The PDK used here is ASAP7 with modified .lib files: the timing, capacitance and power values were changed, while the .lef, .gds and wire RC files are unchanged. All results below are for the modified .lib, and differ from what the original PDK gives.

==> src/rtl/sum_pkg.sv <==
// sum_pkg: shared state encoding and default sizing for the serial batch summer
package sum_pkg;
   localparam int DEF_WIDTH   = 4;
   localparam int DEF_NUM_OPS = 4;
   typedef enum logic [1:0] {
      ST_IDLE  = 2'd0,
      ST_ACCUM = 2'd1,
      ST_HOLD  = 2'd2
   } state_t;
endpackage

==> src/rtl/sum_sequencer_batch_counter.sv <==
// batch_counter: operands-accepted counter with clear priority and terminal-count flag
module batch_counter
   import sum_pkg::*;
#(
   parameter int NUM_OPS = DEF_NUM_OPS,
   parameter int CNT_W   = $clog2(NUM_OPS + 1)
) (
   input  logic             clk,
   input  logic             rst_n,
   input  logic             clr_i,
   input  logic             inc_i,
   output logic [CNT_W-1:0] count_o,
   output logic             tc_o
);
   logic [CNT_W-1:0] count_q;
   // clear wins over increment so an abort never leaves a stale count
   always_ff @(posedge clk or negedge rst_n)
      if (!rst_n) count_q <= '0;
      else count_q <= clr_i ? '0 : inc_i ? count_q + 1'b1 : count_q;
   assign count_o = count_q;
   assign tc_o    = count_q == CNT_W'(NUM_OPS - 1);
endmodule

==> src/rtl/sum_sequencer.sv <==
// sum_sequencer: accumulates NUM_OPS streamed operands through one adder and holds the batch sum
module sum_sequencer
   import sum_pkg::*;
#(
   parameter int WIDTH   = DEF_WIDTH,
   parameter int NUM_OPS = DEF_NUM_OPS,
   localparam int SUM_W  = WIDTH + $clog2(NUM_OPS),
   localparam int CNT_W  = $clog2(NUM_OPS + 1)
) (
   input  logic             clk,
   input  logic             rst_n,
   input  logic             flush,
   input  logic             in_valid,
   output logic             in_ready,
   input  logic [WIDTH-1:0] in_data,
   output logic             out_valid,
   input  logic             out_ready,
   output logic [SUM_W-1:0] out_sum,
   output logic [CNT_W-1:0] op_count,
   output logic             busy
);
   state_t           state_q;
   logic [SUM_W-1:0] acc_q, sum_d, out_sum_q;
   logic             out_valid_q, accept, out_hs, tc;
   assign in_ready = state_q != ST_HOLD;
   assign busy     = state_q != ST_IDLE;
   assign accept   = in_valid & in_ready;
   assign out_hs   = out_valid_q & out_ready;
   assign sum_d    = (state_q == ST_IDLE ? '0 : acc_q) + {{(SUM_W-WIDTH){1'b0}}, in_data};
   batch_counter #(.NUM_OPS(NUM_OPS), .CNT_W(CNT_W)) u_cnt (
      .clk    (clk),
      .rst_n  (rst_n),
      .clr_i  (flush | out_hs),
      .inc_i  (accept),
      .count_o(op_count),
      .tc_o   (tc)
   );
   // batch FSM; flush overrides every handshake, result registers load on the last accept
   always_ff @(posedge clk or negedge rst_n)
      if (!rst_n) begin
         state_q     <= ST_IDLE;
         acc_q       <= '0;
         out_valid_q <= 1'b0;
         out_sum_q   <= '0;
      end else if (flush) begin
         state_q     <= ST_IDLE;
         acc_q       <= '0;
         out_valid_q <= 1'b0;
         out_sum_q   <= '0;
      end else begin
         case (state_q)
            ST_IDLE: if (accept) begin
               acc_q   <= sum_d;
               state_q <= ST_ACCUM;
            end
            ST_ACCUM: if (accept) begin
               acc_q <= sum_d;
               if (tc) begin
                  state_q     <= ST_HOLD;
                  out_valid_q <= 1'b1;
                  out_sum_q   <= sum_d;
               end
            end
            ST_HOLD: if (out_ready) begin
               state_q     <= ST_IDLE;
               acc_q       <= '0;
               out_valid_q <= 1'b0;
               out_sum_q   <= '0;
            end
            default: state_q <= ST_IDLE;
         endcase
      end
   assign out_valid = out_valid_q;
   assign out_sum   = out_sum_q;
endmodule

==> config.mk <==
export PLATFORM = asap7
export DESIGN_NAME = sum_sequencer
export DESIGN_NICKNAME = d
export VERILOG_FILES = /design/src/rtl/sum_pkg.sv /design/src/rtl/sum_sequencer_batch_counter.sv /design/src/rtl/sum_sequencer.sv
export SDC_FILE = /design/constraint.sdc
export NUM_CORES = 1
export LEC_CHECK = 0
export BC_NLDM_LIB_FILES = /design/modified/asap7sc7p5t_AO_RVT_FF_nldm_211120.lib /design/modified/asap7sc7p5t_INVBUF_RVT_FF_nldm_220122.lib /design/modified/asap7sc7p5t_OA_RVT_FF_nldm_211120.lib /design/modified/asap7sc7p5t_SIMPLE_RVT_FF_nldm_211120.lib /design/modified/asap7sc7p5t_SEQ_RVT_FF_nldm_220123.lib
export BUFFER_PORTS_ARGS = -buffer_cell BUFx2_ASAP7_75t_R
export CORE_ASPECT_RATIO = 1.5
export CORE_MARGIN = 1
export CORE_UTILIZATION = 45
export CORNER = BC
export CTS_BUF_LIST = BUFx8_ASAP7_75t_R
export DETAILED_ROUTE_END_ITERATION = 16
export GPL_TIMING_DRIVEN = 0
export PLACE_DENSITY = 0.67
export SYNTH_ARGS = -nofsm -noshare
export SYNTH_HDL_FRONTEND = slang
export SYNTH_SLANG_ARGS = --single-unit
==> constraint.sdc <==
# times in ps, capacitances in fF
create_clock -name clk -period 237 [get_ports clk]
set_input_delay 47.4 -clock clk [delete_from_list [all_inputs] [get_ports clk]]
set_output_delay 47.4 -clock clk [all_outputs]
set_load 0.5 [all_outputs]
==> asap7_excerpts/config.mk <==
# Some lines of asap7/config.mk
# A value set with ?= is a default, which the design's own settings replace.
export DONT_USE_CELLS          = *x1p*_ASAP7* *xp*_ASAP7*
export DONT_USE_CELLS          += SDF* ICG*
export IO_PLACER_H             ?= M4
export IO_PLACER_V             ?= M5
export MIN_ROUTING_LAYER       ?= M2
export MIN_CLK_ROUTING_LAYER   ?= M4
export MAX_ROUTING_LAYER       ?= M7
==> asap7_excerpts/tech.lef <==
# Some lines of asap7/lef/asap7_tech_1x_201209.lef
LAYER M2
  TYPE ROUTING ;
  DIRECTION HORIZONTAL ;
  WIDTH 0.018 ;
  PITCH 0.045 0.036 ;
END M2
LAYER M3
  TYPE ROUTING ;
  DIRECTION VERTICAL ;
  PITCH 0.036 ;
  WIDTH 0.018 ;
END M3
LAYER M4
  TYPE ROUTING ;
  DIRECTION HORIZONTAL ;
  PITCH 0.048 ;
  WIDTH 0.024 ;
END M4
LAYER M5
  TYPE ROUTING ;
  DIRECTION VERTICAL ;
  PITCH 0.048 ;
  WIDTH 0.024 ;
END M5
LAYER M6
  TYPE ROUTING ;
  DIRECTION HORIZONTAL ;
  PITCH 0.064 ;
  WIDTH 0.032 ;
END M6
LAYER M7
  TYPE ROUTING ;
  DIRECTION VERTICAL ;
  PITCH 0.064 ;
  WIDTH 0.032 ;
  TYPE ROUTING ;
  DIRECTION VERTICAL ;
END M7
# Some lines of asap7/lef/asap7sc7p5t_28_R_1x_220121a.lef
SITE asap7sc7p5t
  CLASS CORE ;
  SIZE 0.054 BY 0.270 ;
END asap7sc7p5t
==> asap7_excerpts/setRC.tcl <==
# Some lines of asap7/setRC.tcl
# kohm/um and fF/um, for estimates until the routed wires are extracted.
set_layer_rc -layer M2 -resistance 4.62311E-02 -capacitance 1.84542E-01
set_layer_rc -layer M3 -resistance 3.63251E-02 -capacitance 1.53955E-01
set_layer_rc -layer M4 -resistance 2.03083E-02 -capacitance 1.89434E-01
set_layer_rc -layer M5 -resistance 1.93005E-02 -capacitance 1.71593E-01
set_layer_rc -layer M6 -resistance 1.18619E-02 -capacitance 1.76146E-01
set_layer_rc -layer M7 -resistance 1.25311E-02 -capacitance 1.47030E-01
set_wire_rc -signal -resistance 3.23151E-02 -capacitance 1.73323E-01
set_wire_rc -clock -resistance 5.13971E-02 -capacitance 1.44549E-01
==> asap7_excerpts/modified/cells.lib <==
/* modified .lib (not the original values) */
/* An excerpt, not the whole library; the values are the modified ones that the flow read. It holds,
   for a selection of cell families, the type with the most instances after synthesis of the first
   run. It also covers part of the worst setup path after synthesis of the first run. Delay tables
   are given for some arcs of that path, cut to the rows and columns near its slews and loads. Where
   several tables fit an arc's edges, the slowest sets its delay; tables that set no delay on this
   path are left out. The other tables are samples, cut to their first index points. Units and
   nominal conditions, the same in each file, are given once. Everything else is left out. */
/* /design/modified/asap7sc7p5t_AO_RVT_FF_nldm_211120.lib (modified) */
library (asap7sc7p5t_AO_RVT_FF_nldm_211120) {
  delay_model : table_lookup;
  capacitive_load_unit (1,ff);
  leakage_power_unit : "1pW";
  time_unit : "1ps";
  voltage_unit : "1V";
  nom_voltage : 0.77;
  lu_table_template (delay_template_7x7_x1) {
    variable_1 : input_net_transition;
    variable_2 : total_output_net_capacitance;
  }
  cell (AO21x1_ASAP7_75t_R) {
    area : 0.08748;
    leakage_power () {
      value : 48.3889;
    }
    pin (Y) {
      direction : output;
      function : "(A1 * A2) + (B)";
    }
    pin (A1) {
      direction : input;
      capacitance : 0.731609;
    }
    pin (A2) {
      direction : input;
      capacitance : 0.748324;
    }
    pin (B) {
      direction : input;
      capacitance : 0.748666;
    }
  }
  cell (AO32x1_ASAP7_75t_R) {
    area : 0.11664;
    pin (Y) {
      direction : output;
      function : "(A1 * A2 * A3) + (B1 * B2)";
      timing () {
        related_pin : "A3";
        timing_sense : positive_unate;
        timing_type : combinational;
        when : "(A1 * A2 * B1 * !B2)";
        cell_fall (delay_template_7x7_x1) {
          index_1 ("5, 10");
          index_2 ("0.72, 1.44");
          values ( \
            "21.59, 24.0357", \
            "22.7559, 25.207" \
          );
        }
      }
    }
    pin (A1) {
      direction : input;
      capacitance : 0.656001;
    }
    pin (A2) {
      direction : input;
      capacitance : 0.55429;
    }
    pin (A3) {
      direction : input;
      capacitance : 0.610589;
    }
    pin (B1) {
      direction : input;
      capacitance : 0.573373;
    }
    pin (B2) {
      direction : input;
      capacitance : 0.522845;
    }
  }
}
/* /design/modified/asap7sc7p5t_INVBUF_RVT_FF_nldm_220122.lib (modified) */
library (asap7sc7p5t_INVBUF_RVT_FF_nldm_211120) {
  lu_table_template (delay_template_7x7_x1) {
    variable_1 : input_net_transition;
    variable_2 : total_output_net_capacitance;
  }
  power_lut_template (power_template_7x7_x1) {
    variable_1 : input_transition_time;
    variable_2 : total_output_net_capacitance;
  }
  cell (BUFx4f_ASAP7_75t_R) {
    area : 0.11664;
    leakage_power () {
      value : 71.3224;
    }
    pin (Y) {
      direction : output;
      function : "A";
      timing () {
        related_pin : "A";
        timing_sense : positive_unate;
        timing_type : combinational;
        cell_rise (delay_template_7x7_x1) {
          index_1 ("20, 40");
          index_2 ("5.76, 11.52");
          values ( \
            "18.4387, 22.4532", \
            "21.9666, 26.0702" \
          );
        }
      }
    }
    pin (A) {
      direction : input;
      capacitance : 1.52593;
    }
  }
  cell (INVx1_ASAP7_75t_R) {
    area : 0.04374;
    leakage_power () {
      value : 13.3726;
    }
    pin (Y) {
      direction : output;
      function : "!A";
      timing () {
        related_pin : "A";
        timing_sense : negative_unate;
        timing_type : combinational;
        cell_fall (delay_template_7x7_x1) {
          index_1 ("20, 40");
          index_2 ("0.72, 1.44, 2.88");
          values ( \
            "6.54843, 8.94098, 12.6358", \
            "8.2289, 11.4547, 16.451" \
          );
        }
      }
      internal_power () {
        related_pin : "A";
        rise_power (power_template_7x7_x1) {
          index_1 ("5, 10");
          index_2 ("0.72, 1.44");
          values ( \
            "0.149869, 0.154352", \
            "0.144299, 0.146996" \
          );
        }
      }
    }
    pin (A) {
      direction : input;
      capacitance : 0.738413;
    }
  }
}
/* /design/modified/asap7sc7p5t_OA_RVT_FF_nldm_211120.lib (modified) */
library (asap7sc7p5t_OA_RVT_FF_nldm_211120) {
  lu_table_template (delay_template_7x7_x1) {
    variable_1 : input_net_transition;
    variable_2 : total_output_net_capacitance;
  }
  cell (OA211x2_ASAP7_75t_R) {
    area : 0.11664;
    pin (Y) {
      direction : output;
      function : "(A1 * B * C) + (A2 * B * C)";
      timing () {
        related_pin : "A2";
        timing_sense : positive_unate;
        timing_type : combinational;
        cell_fall (delay_template_7x7_x1) {
          index_1 ("10, 20");
          index_2 ("1.44, 2.88, 5.76");
          values ( \
            "25.4421, 28.4511, 33.3669", \
            "28.746, 31.7553, 36.6173" \
          );
        }
      }
    }
    pin (A1) {
      direction : input;
      capacitance : 0.497873;
    }
    pin (A2) {
      direction : input;
      capacitance : 0.524785;
    }
    pin (B) {
      direction : input;
      capacitance : 0.402056;
    }
    pin (C) {
      direction : input;
      capacitance : 0.41148;
    }
  }
  cell (OAI22x1_ASAP7_75t_R) {
    area : 0.1458;
    leakage_power () {
      value : 61.2398;
    }
    pin (Y) {
      direction : output;
      function : "(!A1 * !A2) + (!B1 * !B2)";
    }
    pin (A1) {
      direction : input;
      capacitance : 1.10183;
    }
    pin (A2) {
      direction : input;
      capacitance : 1.22837;
    }
    pin (B1) {
      direction : input;
      capacitance : 1.01604;
    }
    pin (B2) {
      direction : input;
      capacitance : 1.14932;
    }
  }
}
/* /design/modified/asap7sc7p5t_SIMPLE_RVT_FF_nldm_211120.lib (modified) */
library (asap7sc7p5t_SIMPLE_RVT_FF_nldm_250407) {
  lu_table_template (delay_template_7x7) {
    variable_1 : input_net_transition;
    variable_2 : total_output_net_capacitance;
  }
  power_lut_template (power_template_7x7) {
    variable_1 : input_transition_time;
    variable_2 : total_output_net_capacitance;
  }
  cell (AND2x2_ASAP7_75t_R) {
    area : 0.08748;
    cell_leakage_power : 68.5421;
    leakage_power () {
      value : 68.5421;
    }
    pin (Y) {
      direction : output;
      function : "(A * B)";
      timing () {
        related_pin : "B";
        timing_sense : positive_unate;
        timing_type : combinational;
        cell_fall (delay_template_7x7) {
          index_1 ("20, 40");
          index_2 ("1.44, 2.88");
          values ( \
            "15.3911, 17.2181", \
            "19.3353, 21.2779" \
          );
        }
      }
    }
    pin (A) {
      direction : input;
      capacitance : 0.565527;
    }
    pin (B) {
      direction : input;
      capacitance : 0.577011;
    }
  }
  cell (FAx1_ASAP7_75t_R) {
    area : 0.20412;
    cell_leakage_power : 107.618;
    leakage_power () {
      value : 107.618;
    }
    pin (CON) {
      direction : output;
      function : "(!A * !B) + (!A * !CI) + (!B * !CI)";
      timing () {
        related_pin : "CI";
        timing_sense : negative_unate;
        timing_type : combinational;
        when : "(!A * B)";
        cell_rise (delay_template_7x7) {
          index_1 ("5, 10");
          index_2 ("1.44, 2.88, 5.76");
          values ( \
            "18.572, 26.6732, 42.6538", \
            "20.124, 28.2834, 44.315" \
          );
        }
      }
    }
    pin (SN) {
      direction : output;
      function : "(A * B * !CI) + (A * !B * CI) + (!A * B * CI) + (!A * !B * !CI)";
    }
    pin (A) {
      direction : input;
      capacitance : 2.77886;
    }
    pin (B) {
      direction : input;
      capacitance : 3.04909;
    }
    pin (CI) {
      direction : input;
      capacitance : 2.24575;
    }
  }
  cell (NAND3x1_ASAP7_75t_R) {
    area : 0.16038;
    cell_leakage_power : 60.0397;
    leakage_power () {
      value : 60.0397;
    }
    pin (Y) {
      direction : output;
      function : "(!A) + (!B) + (!C)";
      timing () {
        related_pin : "A";
        timing_sense : negative_unate;
        timing_type : combinational;
        cell_rise (delay_template_7x7) {
          index_1 ("5, 10, 20");
          index_2 ("0.72, 1.44, 2.88");
          values ( \
            "5.06202, 6.59359, 9.49014", \
            "6.19758, 7.69235, 10.5912", \
            "7.94625, 9.8455, 12.9286" \
          );
        }
      }
    }
    pin (A) {
      direction : input;
      capacitance : 1.53433;
    }
    pin (B) {
      direction : input;
      capacitance : 1.49252;
    }
    pin (C) {
      direction : input;
      capacitance : 1.44008;
    }
  }
  cell (NOR2x1_ASAP7_75t_R) {
    area : 0.08748;
    cell_leakage_power : 20.1841;
    leakage_power () {
      value : 20.1841;
    }
    pin (Y) {
      direction : output;
      function : "(!A * !B)";
      timing () {
        related_pin : "A";
        timing_sense : negative_unate;
        timing_type : combinational;
        cell_rise (delay_template_7x7) {
          index_1 ("5, 10, 20");
          index_2 ("0.72, 1.44");
          values ( \
            "4.87375, 6.23068", \
            "5.74918, 7.14942", \
            "6.87701, 8.54648" \
          );
        }
      }
    }
    pin (A) {
      direction : input;
      capacitance : 1.10033;
    }
    pin (B) {
      direction : input;
      capacitance : 1.11523;
    }
  }
  cell (OR2x2_ASAP7_75t_R) {
    area : 0.08748;
    cell_leakage_power : 67.2834;
    leakage_power () {
      value : 67.2834;
    }
    pin (Y) {
      direction : output;
      function : "(A) + (B)";
    }
    pin (A) {
      direction : input;
      capacitance : 0.568378;
    }
    pin (B) {
      direction : input;
      capacitance : 0.566322;
    }
  }
  cell (OR3x1_ASAP7_75t_R) {
    area : 0.08748;
    pin (Y) {
      direction : output;
      function : "(A) + (B) + (C)";
      timing () {
        related_pin : "B";
        timing_sense : positive_unate;
        timing_type : combinational;
        cell_fall (delay_template_7x7) {
          index_1 ("10, 20, 40");
          index_2 ("0.72, 1.44");
          values ( \
            "17.8418, 20.0927", \
            "19.7778, 22.0268", \
            "22.869, 25.192" \
          );
        }
      }
    }
    pin (A) {
      direction : input;
      capacitance : 0.647158;
    }
    pin (B) {
      direction : input;
      capacitance : 0.607055;
    }
    pin (C) {
      direction : input;
      capacitance : 0.639805;
    }
  }
  cell (TIEHIx1_ASAP7_75t_R) {
    area : 0.04374;
    cell_leakage_power : 0.614041;
    leakage_power () {
      value : 0.614041;
    }
    pin (H) {
      direction : output;
      function : "1";
    }
  }
  cell (XNOR2x2_ASAP7_75t_R) {
    area : 0.16038;
    cell_leakage_power : 111.143;
    leakage_power () {
      value : 111.143;
    }
    pin (Y) {
      direction : output;
      function : "(A * B) + (!A * !B)";
      timing () {
        related_pin : "A";
        timing_sense : non_unate;
        timing_type : combinational;
        cell_rise (delay_template_7x7) {
          index_1 ("5, 10");
          index_2 ("1.44, 2.88");
          values ( \
            "14.7221, 16.3319", \
            "15.5424, 17.1561" \
          );
        }
      }
      internal_power () {
        related_pin : "B";
        rise_power (power_template_7x7) {
          index_1 ("5, 10");
          index_2 ("1.44, 2.88");
          values ( \
            "1.43501, 1.45766", \
            "1.4213, 1.44259" \
          );
        }
      }
    }
    pin (A) {
      direction : input;
      capacitance : 1.10388;
    }
    pin (B) {
      direction : input;
      capacitance : 1.03463;
    }
  }
}
/* /design/modified/asap7sc7p5t_SEQ_RVT_FF_nldm_220123.lib (modified) */
library (asap7sc7p5t_SEQ_RVT_FF_nldm_220123) {
  lu_table_template (delay_template_7x7) {
    variable_1 : input_net_transition;
    variable_2 : total_output_net_capacitance;
  }
  power_lut_template (passive_power_template_7x1) {
    variable_1 : input_transition_time;
  }
  cell (DFFASRHQNx1_ASAP7_75t_R) {
    area : 0.37908;
    leakage_power () {
      value : 97.2422;
    }
    pin (QN) {
      direction : output;
      function : "IQN";
      timing () {
        related_pin : "CLK";
        timing_sense : non_unate;
        timing_type : rising_edge;
        cell_rise (delay_template_7x7) {
          index_1 ("5, 10");
          index_2 ("1.44, 2.88, 5.76, 11.52");
          values ( \
            "31.1664, 35.6552, 43.1072, 55.7837", \
            "32.3408, 36.8317, 44.2822, 56.9872" \
          );
        }
      }
    }
    pin (CLK) {
      direction : input;
      capacitance : 0.523278;
      internal_power () {
        when : "(!D * !RESETN * !SETN * !QN)";
        rise_power (passive_power_template_7x1) {
          index_1 ("5, 10, 20");
          values ( \
            "0.4683, 0.461524, 0.454961" \
          );
        }
      }
    }
    pin (D) {
      direction : input;
      capacitance : 0.648366;
    }
    pin (RESETN) {
      direction : input;
      capacitance : 0.835025;
    }
    pin (SETN) {
      direction : input;
      capacitance : 1.21104;
    }
    ff (IQN,IQNN) {
      clear : "!SETN";
      clocked_on : "CLK";
      next_state : "!D";
      preset : "!RESETN";
    }
  }
}
(results with the modified .lib)
After elaboration in Yosys (flattened, before gate mapping)
Index checks and enable logic that the tools add are counted.
- register bits: 18
- bits of input ports: 9
- output and inout port bits: 12
- word-level logic and storage cells: 50
- $add $sub $neg: 2
- equal/unequal tests: 9
- multiplexer cells: 22
- bitwise gates (word level): 3
- reduce and logical (&&, ||, !) cells: 9
- operator list (kind ; number):
    6-bit 2-to-1 mux ; 7
    6-bit one-hot mux with 2 select lines ; 2
    3-bit inequality test, second input constant ; 4
    2-bit 2-to-1 mux ; 5
    4-bit AND reduction ; 2
    6-bit by 4-bit adder with 6-bit output ; 1
    3-bit 2-to-1 mux ; 2
    2-bit one-hot mux with 3 select lines ; 1
    3-bit nonzero test ; 2
    1-bit 2-to-1 mux ; 4
    2-bit nonzero test ; 2
    3-bit by 1-bit adder with 3-bit output, second input constant ; 1
    3-bit by 2-bit == test with 1-bit output, second input constant ; 1
    3-bit by 1-bit inequality test with 1-bit output, second input constant ; 1
    3-bit AND reduction ; 1
    1-bit bitwise AND ; 2
    2-bit by 1-bit == test with 1-bit output, second input constant ; 1
    2-bit == test, second input constant ; 1
    2-bit logical NOT ; 1
    2-bit inequality test, second input constant ; 1
    1-bit one-hot mux with 2 select lines ; 1
    2-bit OR reduction ; 1
    1-bit bitwise OR ; 1

Longest topological paths before layout
Gate-level depths: netlist of the first run.
- depth in word-level cells: 7
- mapped depth: 9
- depth with buffers taken out: 9

By module
From an unflattened synthesis of the first run, not the netlist that was laid out.
- cell total of the unflattened synthesis: 130
- area total of the unflattened synthesis: 17.817 um2
- by module, submodules not included (module ; times used ; cells each ; area each (um2) ; sequential area each (um2)):
    sum_sequencer ; 1 ; 113 ; 15.411 ; 5.686
    batch_counter ; 1 ; 17 ; 2.406 ; 1.137

Least setup slack after synthesis of the first run
Ideal clock, no wire load.
- kind: flip-flop to flip-flop
- start point: register state_q[1]
- end point: register out_sum_q[4], in the netlist out_sum[4]
- library setup time: 4.4 ps
- arrival time: 207.7 ps
- required time: 232.6 ps
- path slack: 24.9 ps
- cell stages (with the launch flop): 10
- buffers on the path: 1
- period minus slack after synthesis: 212.1 ps
- cell sequence: DFFASRHQNx1 BUFx4f AOI21x1 AND2x2 FAx1 INVx1 OA211x2 OA21x2 OR3x1 AO32x1
- longest elaborated chain between the ends: 7
- elaborated cells between the ends (all ways): 16
- those cells by class: 1 x add/sub; 6 x eq/ne; 5 x mux; 1 x bitwise; 3 x reduce/logical
- RTL lines (item ; line ; source):
    start, declared ; sum_sequencer.sv:22 ; state_t state_q;
    start signal, assigned ; sum_sequencer.sv:41 ; state_q <= ST_IDLE;
    start signal, assigned ; sum_sequencer.sv:46 ; state_q <= ST_IDLE;
    start signal, assigned ; sum_sequencer.sv:54 ; state_q <= ST_ACCUM;
    2-bit logical NOT ; sum_sequencer.sv:29 ; assign sum_d = (state_q == ST_IDLE ? '0 : acc_q) + {{(SUM_W-WIDTH){1'b0}}, in_data};
    6-bit 2-to-1 mux ; sum_sequencer.sv:29 ;
    6-bit by 4-bit adder with 6-bit output ; sum_sequencer.sv:29 ;
    6-bit 2-to-1 mux ; sum_sequencer.sv:58 ; if (tc) begin
    6-bit 2-to-1 mux ; sum_sequencer.sv:56 ; ST_ACCUM: if (accept) begin
    6-bit one-hot mux with 2 select lines ; sum_sequencer.sv:51 ; case (state_q)
    6-bit 2-to-1 mux ; sum_sequencer.sv:45 ; end else if (flush) begin
    end signal, assigned ; sum_sequencer.sv:61 ; out_sum_q <= sum_d;
    end, declared ; sum_sequencer.sv:23 ; logic [SUM_W-1:0] acc_q, sum_d, out_sum_q;
Several ways; a longest one is shown, not always the timed one. The select of a mux whose other input is x is not followed.
A chain may end at the register's enable or synchronous reset.

Final worst setup path of the first run
- start point: register state_q[0]
- end point: register out_sum_q[4], in the netlist out_sum[4]
The elaborated chain is that of the path after synthesis.

Cells and area after synthesis of the first run, for the excerpt's cell types
- instances and area (cell type ; number ; total area (um2)):
    INVx1 ; 26 ; 1.137
    DFFASRHQNx1 ; 18 ; 6.823
    AO21x1 ; 9 ; 0.787
    NOR2x1 ; 8 ; 0.700
    XNOR2x2 ; 6 ; 0.962
    OAI22x1 ; 5 ; 0.729
    AO32x1 ; 5 ; 0.583
    AND2x2 ; 5 ; 0.437
    OR2x2 ; 3 ; 0.262
    OR3x1 ; 3 ; 0.262
    NAND3x1 ; 2 ; 0.321
    OA211x2 ; 2 ; 0.233
    FAx1 ; 1 ; 0.204
    BUFx4f ; 1 ; 0.117
    TIEHIx1 ; 1 ; 0.044
    other types (18) ; 33 ; 4.476
    total ; 128 ; 18.079

Cell delays on the worst setup path before layout of the first run
Ideal clock, no wire load.
- kind: flip-flop to flip-flop
- launch clock arrival: 0.0 ps
- arcs (cell type ; pins ; edges ; slew at the input (ps) ; fanout ; load (fF) ; cell delay (ps) ; output arrival (ps)):
    DFFASRHQNx1 ; CLK to QN ; rise to rise ; 0.0 ; 3 ; 3.36 ; 35.7 ; 35.7
    BUFx4f ; A to Y ; rise to rise ; 23.2 ; 10 ; 7.07 ; 19.9 ; 55.6
    AOI21x1 ; A2 to Y ; rise to fall ; 13.8 ; 3 ; 2.87 ; 12.0 ; 67.6
    AND2x2 ; B to Y ; fall to fall ; 24.5 ; 1 ; 2.25 ; 17.3 ; 85.0
    FAx1 ; CI to CON ; fall to rise ; 7.8 ; 2 ; 1.84 ; 21.7 ; 106.6
    INVx1 ; A to Y ; rise to fall ; 38.8 ; 2 ; 1.10 ; 9.8 ; 116.4
    OA211x2 ; A2 to Y ; fall to fall ; 12.2 ; 2 ; 1.66 ; 26.6 ; 143.1
    OA21x2 ; A2 to Y ; fall to fall ; 12.8 ; 4 ; 3.62 ; 24.4 ; 167.5
    OR3x1 ; B to Y ; fall to fall ; 14.5 ; 1 ; 0.61 ; 18.4 ; 185.9
    AO32x1 ; A3 to Y ; fall to fall ; 7.1 ; 1 ; 0.65 ; 21.8 ; 207.7
- arrival time: 207.7 ps
- required time: 232.6 ps
- path slack: 24.9 ps

(results with the modified .lib)
==> metrics.md, run 1 <==
| Metric | Value |
|---|---|
| Total power | 0.000287 W |
| Avg Cell Area, Syn | around 0.14 sq um |
| Hold Violations, Final | 0 |
| Largest buffer count on any clock path | 2 |
| WL M3 | 213 um |
| Worst R2R Start | state_q[0]$_DFFE_PN0P_ |
| PwrDens | 12700 nW/um^2 |
| Grt ovf | 0 |
| VDD IR max | 6010 uV |
| Routability cong. | 0.495 |
| Final Util | 58.3% |
| Area leader, netlist | DFFASRHQNx1 |
| Synthesized flop and latch total | 18 |
| Mapped cell area | around 18 sq um |
| IO Pins | 21 |
| Critical Path Source | state_q[0]$_DFFE_PN0P_ |
| Drt wl/cell | ~1.6 um |
| Fraction of registers with async set/reset | 100% |
| Worst Max-Slew Pin Slew | 63.7 ps |
| I/O Buffers | 20 |
| Setup Buffers After CTS | 0 |
| Startpoint types | flop |
| Status | finished clean |
| Synth cell types | 33 |
| Slew Limit Fails | 0 |
| CTS root buf | BUFx8 |
| R2R setup slack | around 9.2 ps |
| Detailed Route WL | 363 um |
| DRC | 0 |
| Post-synth top flop | DFFASRHQNx1 |
| Type of the worst setup path | flop to flop |
| Sink Count | 18 |
| CTS tree | done |
| P_leak | 6.07 nW |
| Vias post-DR | approximately 1300 |
| Sum Neg Setup Slack | 0 ps |
| Post-DP HPWL | 290 um |
| Largest net degree at the start of global routing | 19 |
| Skew final | between 1.5 and 2 ps |
| Die ar. | 70.0 sq um |
| Setup-failing EPs final | 0 |
| Area contributors post-synth | DFFASRHQNx1 38%, INVx1 6.3%, XNOR2x2 5.3% |
| Die width | 7.18 um |
| Initial Util | 46.6% |
| Worst r2r path cells | 9 |
| Setup crit end | out_sum[4]$_DFFE_PN0P_ |
| CTS H-tree lvls | 1 |
| Fraction of layout cells with a size suffix above 1 | between 30% and 40% |
| CTS clk-pin slew, worst paths | ~12 ps |
| Max-slew headroom | 80.1% |
| Area share of the largest cell type after synthesis | 37.7% |
| 1st-pass router iterations | 2 |
| Crit end category | flop |
| # diodes | 0 |
| DR WL M4 | about 19 um |
| Yosys warning count | 1 |
| Initial DRC count | 36 |
| Critical Path RT | between 200 and 300 ps |
| Hold Buf Count CTS | 0 |
| Vias in the first global route | 1316 |
| GRT Total Usage | 6.69% |
| Fin crit period | 228 ps |
| Fin crit share | 96.1% |
| HP Class | input pin to async pin |
| Worst-Skew Late Latency | about 34 ps |
| First-pass GRT wire length | 595 um |
| Critical Path AT | 258 ps |
| ANT nets after route | 0 |
| CTS Buf Count | 3 |
| Layout area overhead | 25.1% |
| M2 wire length | 114 um |
| Register area share after synthesis | 37.7% |
| Final #Nets | 180 |
| Total core area | between 30 and 40 sq um |
| Die Height | 9.76 um |
| Most common library cells after synthesis | 26 x INVx1, 18 x DFFASRHQNx1, 9 x AO21x1 |
| Number of gates resized after cts | 0 |
| Synth Instances | 128 |
| Max FO, Critical Path | 9 |
| Maxcap violations | 0 |
| Row count | 28 |
| Vias per Instance | 5.86 |
| Top-count cell post-synth | INVx1 |
| RSZ-0062 raised after global routing | no |
| FF-to-FF End | out_sum[4]$_DFFE_PN0P_ |
| Fmax | approximately 4400 MHz |
==> layout make-up <==
cell class,instances,area (sq um)
tie cells,18,0.787
repair buffers,20,1.46
plain buffers,2,0.190
fillers,226,16.2
multi-input cells,80,9.78
well taps,56,1.63
flip-flops and latches,18,6.82
inverters,27,1.24
clock buffers,4,0.700
==> flip-flops by register name (all words and copies together) (netlist names) <==
name	cells
state_q	2
out_valid	1
out_sum	6
acc_q	6
u_cnt.count_o	3
==> placed cells by master, fill, tap and decap left out, drive strengths merged <==
master / n
OAI22: 5
AOI221: 1
TIEHI: 18
XNOR2: 6
INV: 27
NAND3: 2
XOR2: 1
BUF: 26
NAND2: 2
AO221: 2
OR2: 3
AO22: 1
AO21: 9
AND2: 6
OAI21: 5
OR4: 1
OA31: 4
AO32: 5
AO31: 2
OA211: 2
DFFASRHQN: 18
OR3: 3
AND5: 2
NOR2: 8
AOI21: 2
AND3: 2
AND4: 2
OA21: 3
FA: 1
==> report_power, final <==
part           switching [W]  total (W)  internal [W]  leakage, nW
Combinational      0.0000342  0.0000638     0.0000297         4.88
Sequential        0.00000629   0.000110      0.000103        0.942
Clock              0.0000433   0.000113     0.0000702        0.250
Total              0.0000837   0.000287      0.000203         6.07
==> per-stage QoR <==
step | worst slack, ps | hold slack, ps | area, sq um | cells
floorplan | 24.9 | 30.3 | 18.8 | 145
global placement | 14.9 | 31.2 | 21.9 | 221
detailed placement | 12.4 | 31.4 | 21.9 | 221
CTS | 10.1 | 26.6 | 22.6 | 225
global route | 3.10 | 25.5 | 22.6 | 225
finish | 9.19 | 25.1 | 22.6 | 225
==> how the worst min path moves through the flow <==
stage	from	to	slack (ps)
finish	rst_n	out_sum[5]$_DFFE_PN0P_	25
global route	rst_n	out_sum[3]$_DFFE_PN0P_	26
CTS	rst_n	out_sum[3]$_DFFE_PN0P_	27
detailed placement	out_sum[2]$_DFFE_PN0P_	out_sum[2]$_DFFE_PN0P_	31
global placement	out_sum[2]$_DFFE_PN0P_	out_sum[2]$_DFFE_PN0P_	31
floorplan	out_sum[2]$_DFFE_PN0P_	out_sum[2]$_DFFE_PN0P_	30
==> critical path, cell delays in order, from the launching register on <==
cell and delay [ps]:
DFFASRHQNx1 51, AND2x4 19, INVx5 6, AND2x2 14, FAx1 25, INVx1 11, OA211x2 27, OA21x2 25
OR3x1 20, AO32x1 22
==> cells by family after synthesis <==
family	after synthesis	synth area share (%)
fa+ha+maj	1	1.13
flops	18	37.7
buf+inv	29	7.90
other cells	1	0.242
simple gates	31	16.8
xor+xnor	7	6.21
compound gates	41	30.0
==> metal layers <==
| layer | GRT usage (%) | part of all wire, % |
|---|---|---|
| M7 | 0 | 0 |
| M3 | 14.9 | 59 |
| M4 | 2.13 | 5.2 |
| M6 | 0 | 0 |
| M2 | 12.4 | 31 |
| M5 | 2.79 | 4.4 |
No activity file was read; power rests on OpenSTA's default activity.
==> run 2, diff against run 1 <==
--- a/config.mk
+++ b/config.mk
@@ -15,6 +15,7 @@
 export DETAILED_ROUTE_END_ITERATION = 16
 export GPL_TIMING_DRIVEN = 0
 export PLACE_DENSITY = 0.67
+export REMOVE_ABC_BUFFERS = 1
 export SYNTH_ARGS = -nofsm -noshare
 export SYNTH_HDL_FRONTEND = slang
 export SYNTH_SLANG_ARGS = --single-unit
(results with the modified .lib)
==> metrics.md, run 2 (synthesis gave the netlist of run 1 again) <==
| Metric | Value |
|---|---|
| Setup Buffers After CTS | 0 (unchanged) |
| Switching part of the total power | 29.0% (was 29.2%) |
| Maxcap violations | 0 (unchanged) |
| Largest net degree at the start of global routing | 19 (unchanged) |
| Fraction of layout cells with a size suffix above 1 | 32.1% (was 32.5%) |
| Flop pwr share | 38.3% (was 38.2%) |
| R2R setup slack | 9 ps (about the same) |
| Drt wl/cell | 1.53 um (was 1.61 um) |
| P_leak | 6.03 nW (was 6.07 nW) |
| IO Pins | 21 (unchanged) |
| Critical-path cell list | AND2x4 -> INVx5 -> AND2x2 -> FAx1 -> INVx1 -> OA211x2 -> OA21x2 -> OR3x1 -> AO32x1 (unchanged) |
| Routability cong. | 0.506 (was 0.495) |
| CTS tree | done (unchanged) |
| PwrDens | 12700 nW/um^2 (about the same) |
| Worst-Skew Late Latency | 34 ps (about the same) |
| CTS H-tree lvls | 1 (unchanged) |
| Crit end category | flop (unchanged) |
| Worst Max-Slew Pin Slew | 59.7 ps (was 63.7 ps) |
| Largest buffer count on any clock path | 2 (unchanged) |
| Total core area | 38.8 sq um (unchanged) |
| Number of buffers and inverters on the critical path | 2 (unchanged) |
| Type of the worst setup path | flop to flop (unchanged) |
| VDD IR max | 7850 uV (was 6010 uV) |
| HP Class | input pin to async pin (unchanged) |
| Die Height | 9.76 um (unchanged) |
| Final #Nets | 179 (was 180) |
| Crit path largest cell delay | 50 ps (was 51 ps) |
| Fmax | 4390 MHz (about the same) |
| Fin crit share | 96.0% (was 96.1%) |
| Startpoint types | flop (unchanged) |
| Row count | 28 (unchanged) |
| ANT nets after route | 0 (unchanged) |
| Initial Util | 46.6% (unchanged) |
| Sum Neg Setup Slack | 0 ps (unchanged) |
| Layout area overhead | 24.5% (was 25.1%) |
| Power Internal | 0.000203 W (about the same) |
| Vias post-DR | 1282 (was 1319) |
| Sw Pwr | 0.0000829 W (was 0.0000837 W) |
| Critical Path RT | 268 ps (was 267 ps) |
| Grt ovf | 0 (unchanged) |
| GRT Total Usage | 6.24% (was 6.69%) |
| Setup-failing EPs final | 0 (unchanged) |
| Skew final | 1.72 ps (was 1.77 ps) |
| DRC | 0 (unchanged) |
| CTS clk-pin slew, worst paths | 11 ps (was 12 ps) |
| Detailed Route WL | 342 um (was 363 um) |
| Hold Buf Count CTS | 0 (unchanged) |
| Max FO, Critical Path | 9 (unchanged) |
| Post-DP HPWL | 277 um (was 290 um) |
| First-pass GRT wire length | 552 um (was 595 um) |
| CTS root buf | BUFx8 (unchanged) |
| Critical Path AT | 259 ps (was 258 ps) |
| Initial DRC count | 27 (was 36) |
| Max-slew headroom | 81.3% (was 80.1%) |
| Crit-path slowest cell | DFFASRHQNx1 (unchanged) |
| Top Family by Delay on Critical Path | compound AO/OA/AOI/OAI gates (unchanged) |
| Most frequent cells in the layout | 26 x INVx1, 20 x BUFx2, 18 x DFFASRHQNx1, 18 x TIEHIx1, 9 x AO21x1 (was 26 x INVx1, 21 x BUFx2, 18 x DFFASRHQNx1, 18 x TIEHIx1, 9 x AO21x1) |
| Most common cell after layout, fill and taps aside | INVx1 (unchanged) |
| CTS Buf Count | 3 (unchanged) |
| Die width | 7.18 um (unchanged) |
| Hold Violations, Final | 0 (unchanged) |
| Die ar. | 70.0 sq um (unchanged) |
| # diodes | 0 (unchanged) |
| Vias in the first global route | 1281 (was 1316) |
| Clk network pwr share | 39.8% (was 39.5%) |
| I/O Buffers | 20 (unchanged) |
| Number of gates resized after cts | 0 (unchanged) |
| Slew Limit Fails | 0 (unchanged) |
| Sink Count | 18 (unchanged) |
| Logic pwr share | 22.0% (was 22.2%) |
| Status | finished clean (unchanged) |
| RSZ-0062 raised after global routing | no (unchanged) |
| 1st-pass router iterations | 3 (was 2) |
| Final Util | 58.0% (was 58.3%) |
| Vias per Instance | 5.72 (was 5.86) |
| Fin crit period | 228 ps (about the same) |
-- run 2: layout make-up --
type / count / area, sq um
clock buffers: 4 / 0.700
inverters: 27 / 1.24
multi-input cells: 80 / 9.78
flip-flops and latches: 18 / 6.82
fillers: 221 / 16.3
well taps: 56 / 1.63
repair buffers: 21 / 1.55
tie cells: 18 / 0.787
-- run 2: worst register-to-register path, stage by stage, from the launching register on --
cell and delay [ps]:
DFFASRHQNx1 50, AND2x4 23, INVx5 7, AND2x2 14
FAx1 24, INVx1 11, OA211x2 28, OA21x2 26
OR3x1 20, AO32x1 23
-- run 2: path summary, 6_finish.rpt --
kind / depth (start not counted) / end / from
min in group clk: 2 / u_cnt.count_o[2]$_DFFE_PN0P_ / flush
max reg2reg: 9 / out_sum[4]$_DFFE_PN0P_ / state_q[1]$_DFFE_PN0P_
min: 1 / out_sum[4]$_DFFE_PN0P_ / rst_n
max in group asynchronous: 1 / acc_q[1]$_DFFE_PN0P_ / rst_n
min reg2reg: 1 / out_sum[1]$_DFFE_PN0P_ / out_sum[1]$_DFFE_PN0P_
max: 9 / out_sum[4]$_DFFE_PN0P_ / state_q[1]$_DFFE_PN0P_
-- run 2: layer usage --
layer	global-route usage (%)	vias up	wire [um]
M1	-	503	-
M2	11.0	704	104
M3	14.2	58	197
M4	1.89	17	22
M5	2.85	0	18
M6	0	0	0
M7	0	-	0
-- run 2: power groups by stage --
stage / combinational (W) / clock, W / sequential (W)
global placement: 0.0000623 / 0 / 0.000112
finish: 0.0000628 / 0.000114 / 0.000109
global route: 0.0000656 / 0.000118 / 0.000110
CTS: 0.0000629 / 0.000114 / 0.000109
detailed placement: 0.0000628 / 0 / 0.000112
floorplan: 0.0000485 / 0 / 0.000111
-- run 2: per-stage QoR --
step                      setup slack, ps  cells  cell area, sq um  power, W  hold slack, ps
after global placement               7.13    219              21.7  0.000174            31.2
after detailed placement             5.66    219              21.7  0.000174            32.7
after floorplan                      19.3    143              18.6  0.000159            30.3
final                                9.42    224              22.5  0.000286            25.5
after global routing                 1.42    224              22.5  0.000293            26.4
after CTS                            4.57    223              22.4  0.000287            26.3
==> run 3, diff against run 2 <==
--- a/config.mk
+++ b/config.mk
@@ -5,6 +5,7 @@
 export SDC_FILE = /design/constraint.sdc
 export NUM_CORES = 1
 export LEC_CHECK = 0
+export ABC_AREA = 1
 export BC_NLDM_LIB_FILES = /design/modified/asap7sc7p5t_AO_RVT_FF_nldm_211120.lib /design/modified/asap7sc7p5t_INVBUF_RVT_FF_nldm_220122.lib /design/modified/asap7sc7p5t_OA_RVT_FF_nldm_211120.lib /design/modified/asap7sc7p5t_SIMPLE_RVT_FF_nldm_211120.lib /design/modified/asap7sc7p5t_SEQ_RVT_FF_nldm_220123.lib
 export BUFFER_PORTS_ARGS = -buffer_cell BUFx2_ASAP7_75t_R
 export CORE_ASPECT_RATIO = 1.5
==> constraint.sdc (replaced) <==
# times in ps, capacitances in fF
create_clock -name clk -period 240 [get_ports clk]
set_input_delay 48 -clock clk [delete_from_list [all_inputs] [get_ports clk]]
set_output_delay 48 -clock clk [all_outputs]
set_load 0.5 [all_outputs]
(results with the modified .lib)
==> metrics.md, run 3 <==
| Metric | Value |
|---|---|
| Drt wl/cell | 1.20 um (was 1.53 um) |
| Worst-Skew Late Latency | 33 ps (was 34 ps) |
| Crit end category | flop (unchanged) |
| Setup Buffers After CTS | 0 (unchanged) |
| Initial Util | 46.8% (was 46.6%) |
| Hold Violations, Final | 0 (unchanged) |
| Die ar. | 70.8 sq um (was 70.0 sq um) |
| Skew final | 1.16 ps (was 1.72 ps) |
| Worst R2R Start | state_q[1]$_DFFE_PN0P_ (unchanged) |
| Synth cell types | 26 (was 33) |
| Dpl cell area | 22.0 sq um (was 21.7 sq um) |
| Mapped cell area | 18.4 sq um (was 18.1 sq um) |
| P_leak | 6.19 nW (was 6.03 nW) |
| Fraction of registers with async set/reset | 100% (unchanged) |
| Sink Count | 18 (unchanged) |
| M3 usage | 11.3% (was 14.2%) |
| Startpoint types | flop (unchanged) |
| Final Non-Filler Cells | 236 (was 224) |
| CTS root buf | BUFx8 (unchanged) |
| Post-DP HPWL | 241 um (was 277 um) |
| Fmax | 5080 MHz (was 4390 MHz) |
| CTS clk-pin slew, worst paths | 11 ps (about the same) |
| Most common library cells after synthesis | 31 x INVx1, 25 x NAND2x1, 18 x DFFASRHQNx1 (was 26 x INVx1, 18 x DFFASRHQNx1, 9 x AO21x1) |
| PwrDens | 11900 nW/um^2 (was 12700 nW/um^2) |
| Area occupied by multi-input gates | 9.74 sq um (was 9.78 sq um) |
| Fin area | 22.7 sq um (was 22.5 sq um) |
| Die Height | 9.82 um (was 9.76 um) |
| GRT Total Usage | 5.34% (was 6.24%) |
| RSZ-0062 raised after global routing | no (unchanged) |
| Die width | 7.21 um (was 7.18 um) |
| Yosys warning count | 1 (unchanged) |
| Area contributors post-synth | DFFASRHQNx1 37%, NAND2x1 12%, INVx1 7.4% (was DFFASRHQNx1 38%, INVx1 6.3%, XNOR2x2 5.3%) |
| HP Class | input pin to async pin (unchanged) |
| Layout area overhead | 23.9% (was 24.5%) |
| VDD IR max | 4750 uV (was 7850 uV) |
| Vias post-DR | 1138 (was 1282) |
| First-pass GRT wire length | 485 um (was 552 um) |
| Final Util | 58.0% (about the same) |
| Largest buffer count on any clock path | 2 (unchanged) |
| Top-count cell post-synth | INVx1 (unchanged) |
| 1st-pass router iterations | 2 (was 3) |
| Vias in the first global route | 1122 (was 1281) |
| Detailed Route WL | 284 um (was 342 um) |
| Critical-path cell list | NAND2x2 -> NAND2x1 -> INVx1 -> FAx1 -> INVx1 -> AND2x2 -> OAI21x1 -> XOR2x1 -> AO21x2 (was AND2x4 -> INVx5 -> AND2x2 -> FAx1 -> INVx1 -> OA211x2 -> OA21x2 -> OR3x1 -> AO32x1) |
| Final #Nets | 191 (was 179) |
| IO Pins | 21 (unchanged) |
| Synth Instances | 140 (was 128) |
| Initial DRC count | 17 (was 27) |
| Crit-path slowest cell | DFFASRHQNx1 (unchanged) |
| Critical Path RT | 263 ps (was 268 ps) |
| Placed cell count | 232 (was 219) |
| Most common cell after layout, fill and taps aside | INVx1 (unchanged) |
| Register area share after synthesis | 37.2% (was 37.7%) |
| # diodes | 0 (unchanged) |
| Avg Cell Area, Syn | 0.131 sq um (was 0.141 sq um) |
| Routability cong. | 0.486 (was 0.506) |
| Worst Max-Slew Pin Slew | 60.1 ps (was 59.7 ps) |
| Slew Limit Fails | 0 (unchanged) |
| Fin crit share | 82.0% (was 96.0%) |
| Row count | 28 (unchanged) |
| Type of the worst setup path | flop to flop (unchanged) |
| DRC | 0 (unchanged) |
| CP most frequent cell | INVx1 |
| CTS H-tree lvls | 1 (unchanged) |
| Most used routing layer | M3 (unchanged) |
| Critical Path AT | 220 ps (was 259 ps) |
| Area leader, netlist | DFFASRHQNx1 (unchanged) |
| Maxcap violations | 0 (unchanged) |
| Setup-failing EPs final | 0 (unchanged) |
| Area share of the largest cell type after synthesis | 37.2% (was 37.7%) |
| Grt ovf | 0 (unchanged) |
| Total core area | 39.2 sq um (was 38.8 sq um) |
| ANT nets after route | 0 (unchanged) |
| Synthesized flop and latch total | 18 (unchanged) |
| Crit path largest cell delay | 50 ps (about the same) |
| Fin crit period | 197 ps (was 228 ps) |
| Max FO, Critical Path | 8 (was 9) |
| Hold Buf Count CTS | 0 (unchanged) |
| Critical Path Source | state_q[1]$_DFFE_PN0P_ (unchanged) |
| Register Area | 6.82 sq um (unchanged) |
| CTS tree | done (unchanged) |
| CTS Buf Count | 3 (unchanged) |
| Number of gates resized after cts | 0 (unchanged) |
| Largest net degree at the start of global routing | 19 (unchanged) |
| Max-slew headroom | 81.2% (was 81.3%) |
| Grt M4 use | 1.50% (was 1.89%) |
| Sum Neg Setup Slack | 0 ps (unchanged) |
| Post-synth top flop | DFFASRHQNx1 (unchanged) |
| I/O Buffers | 20 (unchanged) |
| GR Util M2 | 10.8% (was 11.0%) |
| Status | finished clean (unchanged) |
| Fillers | 255 (was 221) |
| Vias per Instance | 4.82 (was 5.72) |
| Most frequent cells in the layout | 31 x INVx1, 25 x NAND2x1, 20 x BUFx2 (was 26 x INVx1, 20 x BUFx2, 18 x DFFASRHQNx1, 18 x TIEHIx1, 9 x AO21x1) |
| Fraction of layout cells with a size suffix above 1 | 27.8% (was 32.1%) |
==> run 3: cell types whose count changed after synthesis, sizes merged, moves of 5 or more <==
cell   delta
XNOR2     -6
INV       +8
NAND3     +5
AO32      -5
NAND2    +30
==> run 3: path summary, 6_finish.rpt <==
check                      slack [ps]                           end  depth (start not counted)
max reg2reg                        43          acc_q[4]$_DFFE_PN0P_                          9
max in group asynchronous         202  u_cnt.count_o[1]$_DFFE_PN0P_                          1
max                                43          acc_q[4]$_DFFE_PN0P_                          9
min                                25         out_valid$_DFFE_PN0P_                          1
min reg2reg                        31        out_sum[0]$_DFFE_PN0P_                          1
min in group clk                   31        out_sum[0]$_DFFE_PN0P_                          1
==> run 3: layout make-up <==
type | count | area share (%)
multi-input combinational | 85 | 42.8
timing repair buffer | 20 | 6.41
tie | 18 | 3.46
sequential | 18 | 30.0
clock buffer | 4 | 3.08
inverter | 35 | 7.05
tap | 56 | 7.18
==> run 3: critical path: cells and delay by family (launching register included) <==
family / cells / cell delay, ps
simple gates: 3 / 47
compound gates: 2 / 26
flops: 1 / 50
fa+ha+maj: 1 / 20
xor+xnor: 1 / 14
buf+inv: 2 / 25
==> run 3: per-layer routing <==
metal | up-vias | wire (um)
M6 | 0 | 0
M7 | - | 0
M3 | 50 | 155
M1 | 475 | -
M5 | 0 | 10
M2 | 604 | 95
M4 | 9 | 23
==> run 3: kinds of logic (layout without fill, tap and decap cells) <==
family	count (synthesis)	count (layout)	synth area share, %
and+or+nand+nor	58	58	34.7
buffers and inverters	36	59	9.53
AOI/OAI and AO/OA	21	21	12.6
DFF	18	18	37.2
xor gates and xnor gates	5	5	4.61
adders and majority gates	1	1	1.11
other	1	18	0.238
==> run 3: power by group <==
group	internal [W]	switching [W]	leakage (nW)
clock network	0.0000692	0.0000407	0.250
logic	0.0000212	0.0000344	5.00
registers	0.000104	0.00000271	0.946
==> run 3: through the flow <==
stage	setup slack, ps	hold WS, ps	total power, W
6_report	43.1	25.4	0.000272
5_1_grt	35.8	26.4	0.000279
4_1_cts	43.0	26.2	0.000273
3_5_place_dp	44.7	31.3	0.000164
3_3_place_gp	47.2	31.0	0.000164
2_1_floorplan	56.5	30.0	0.000153
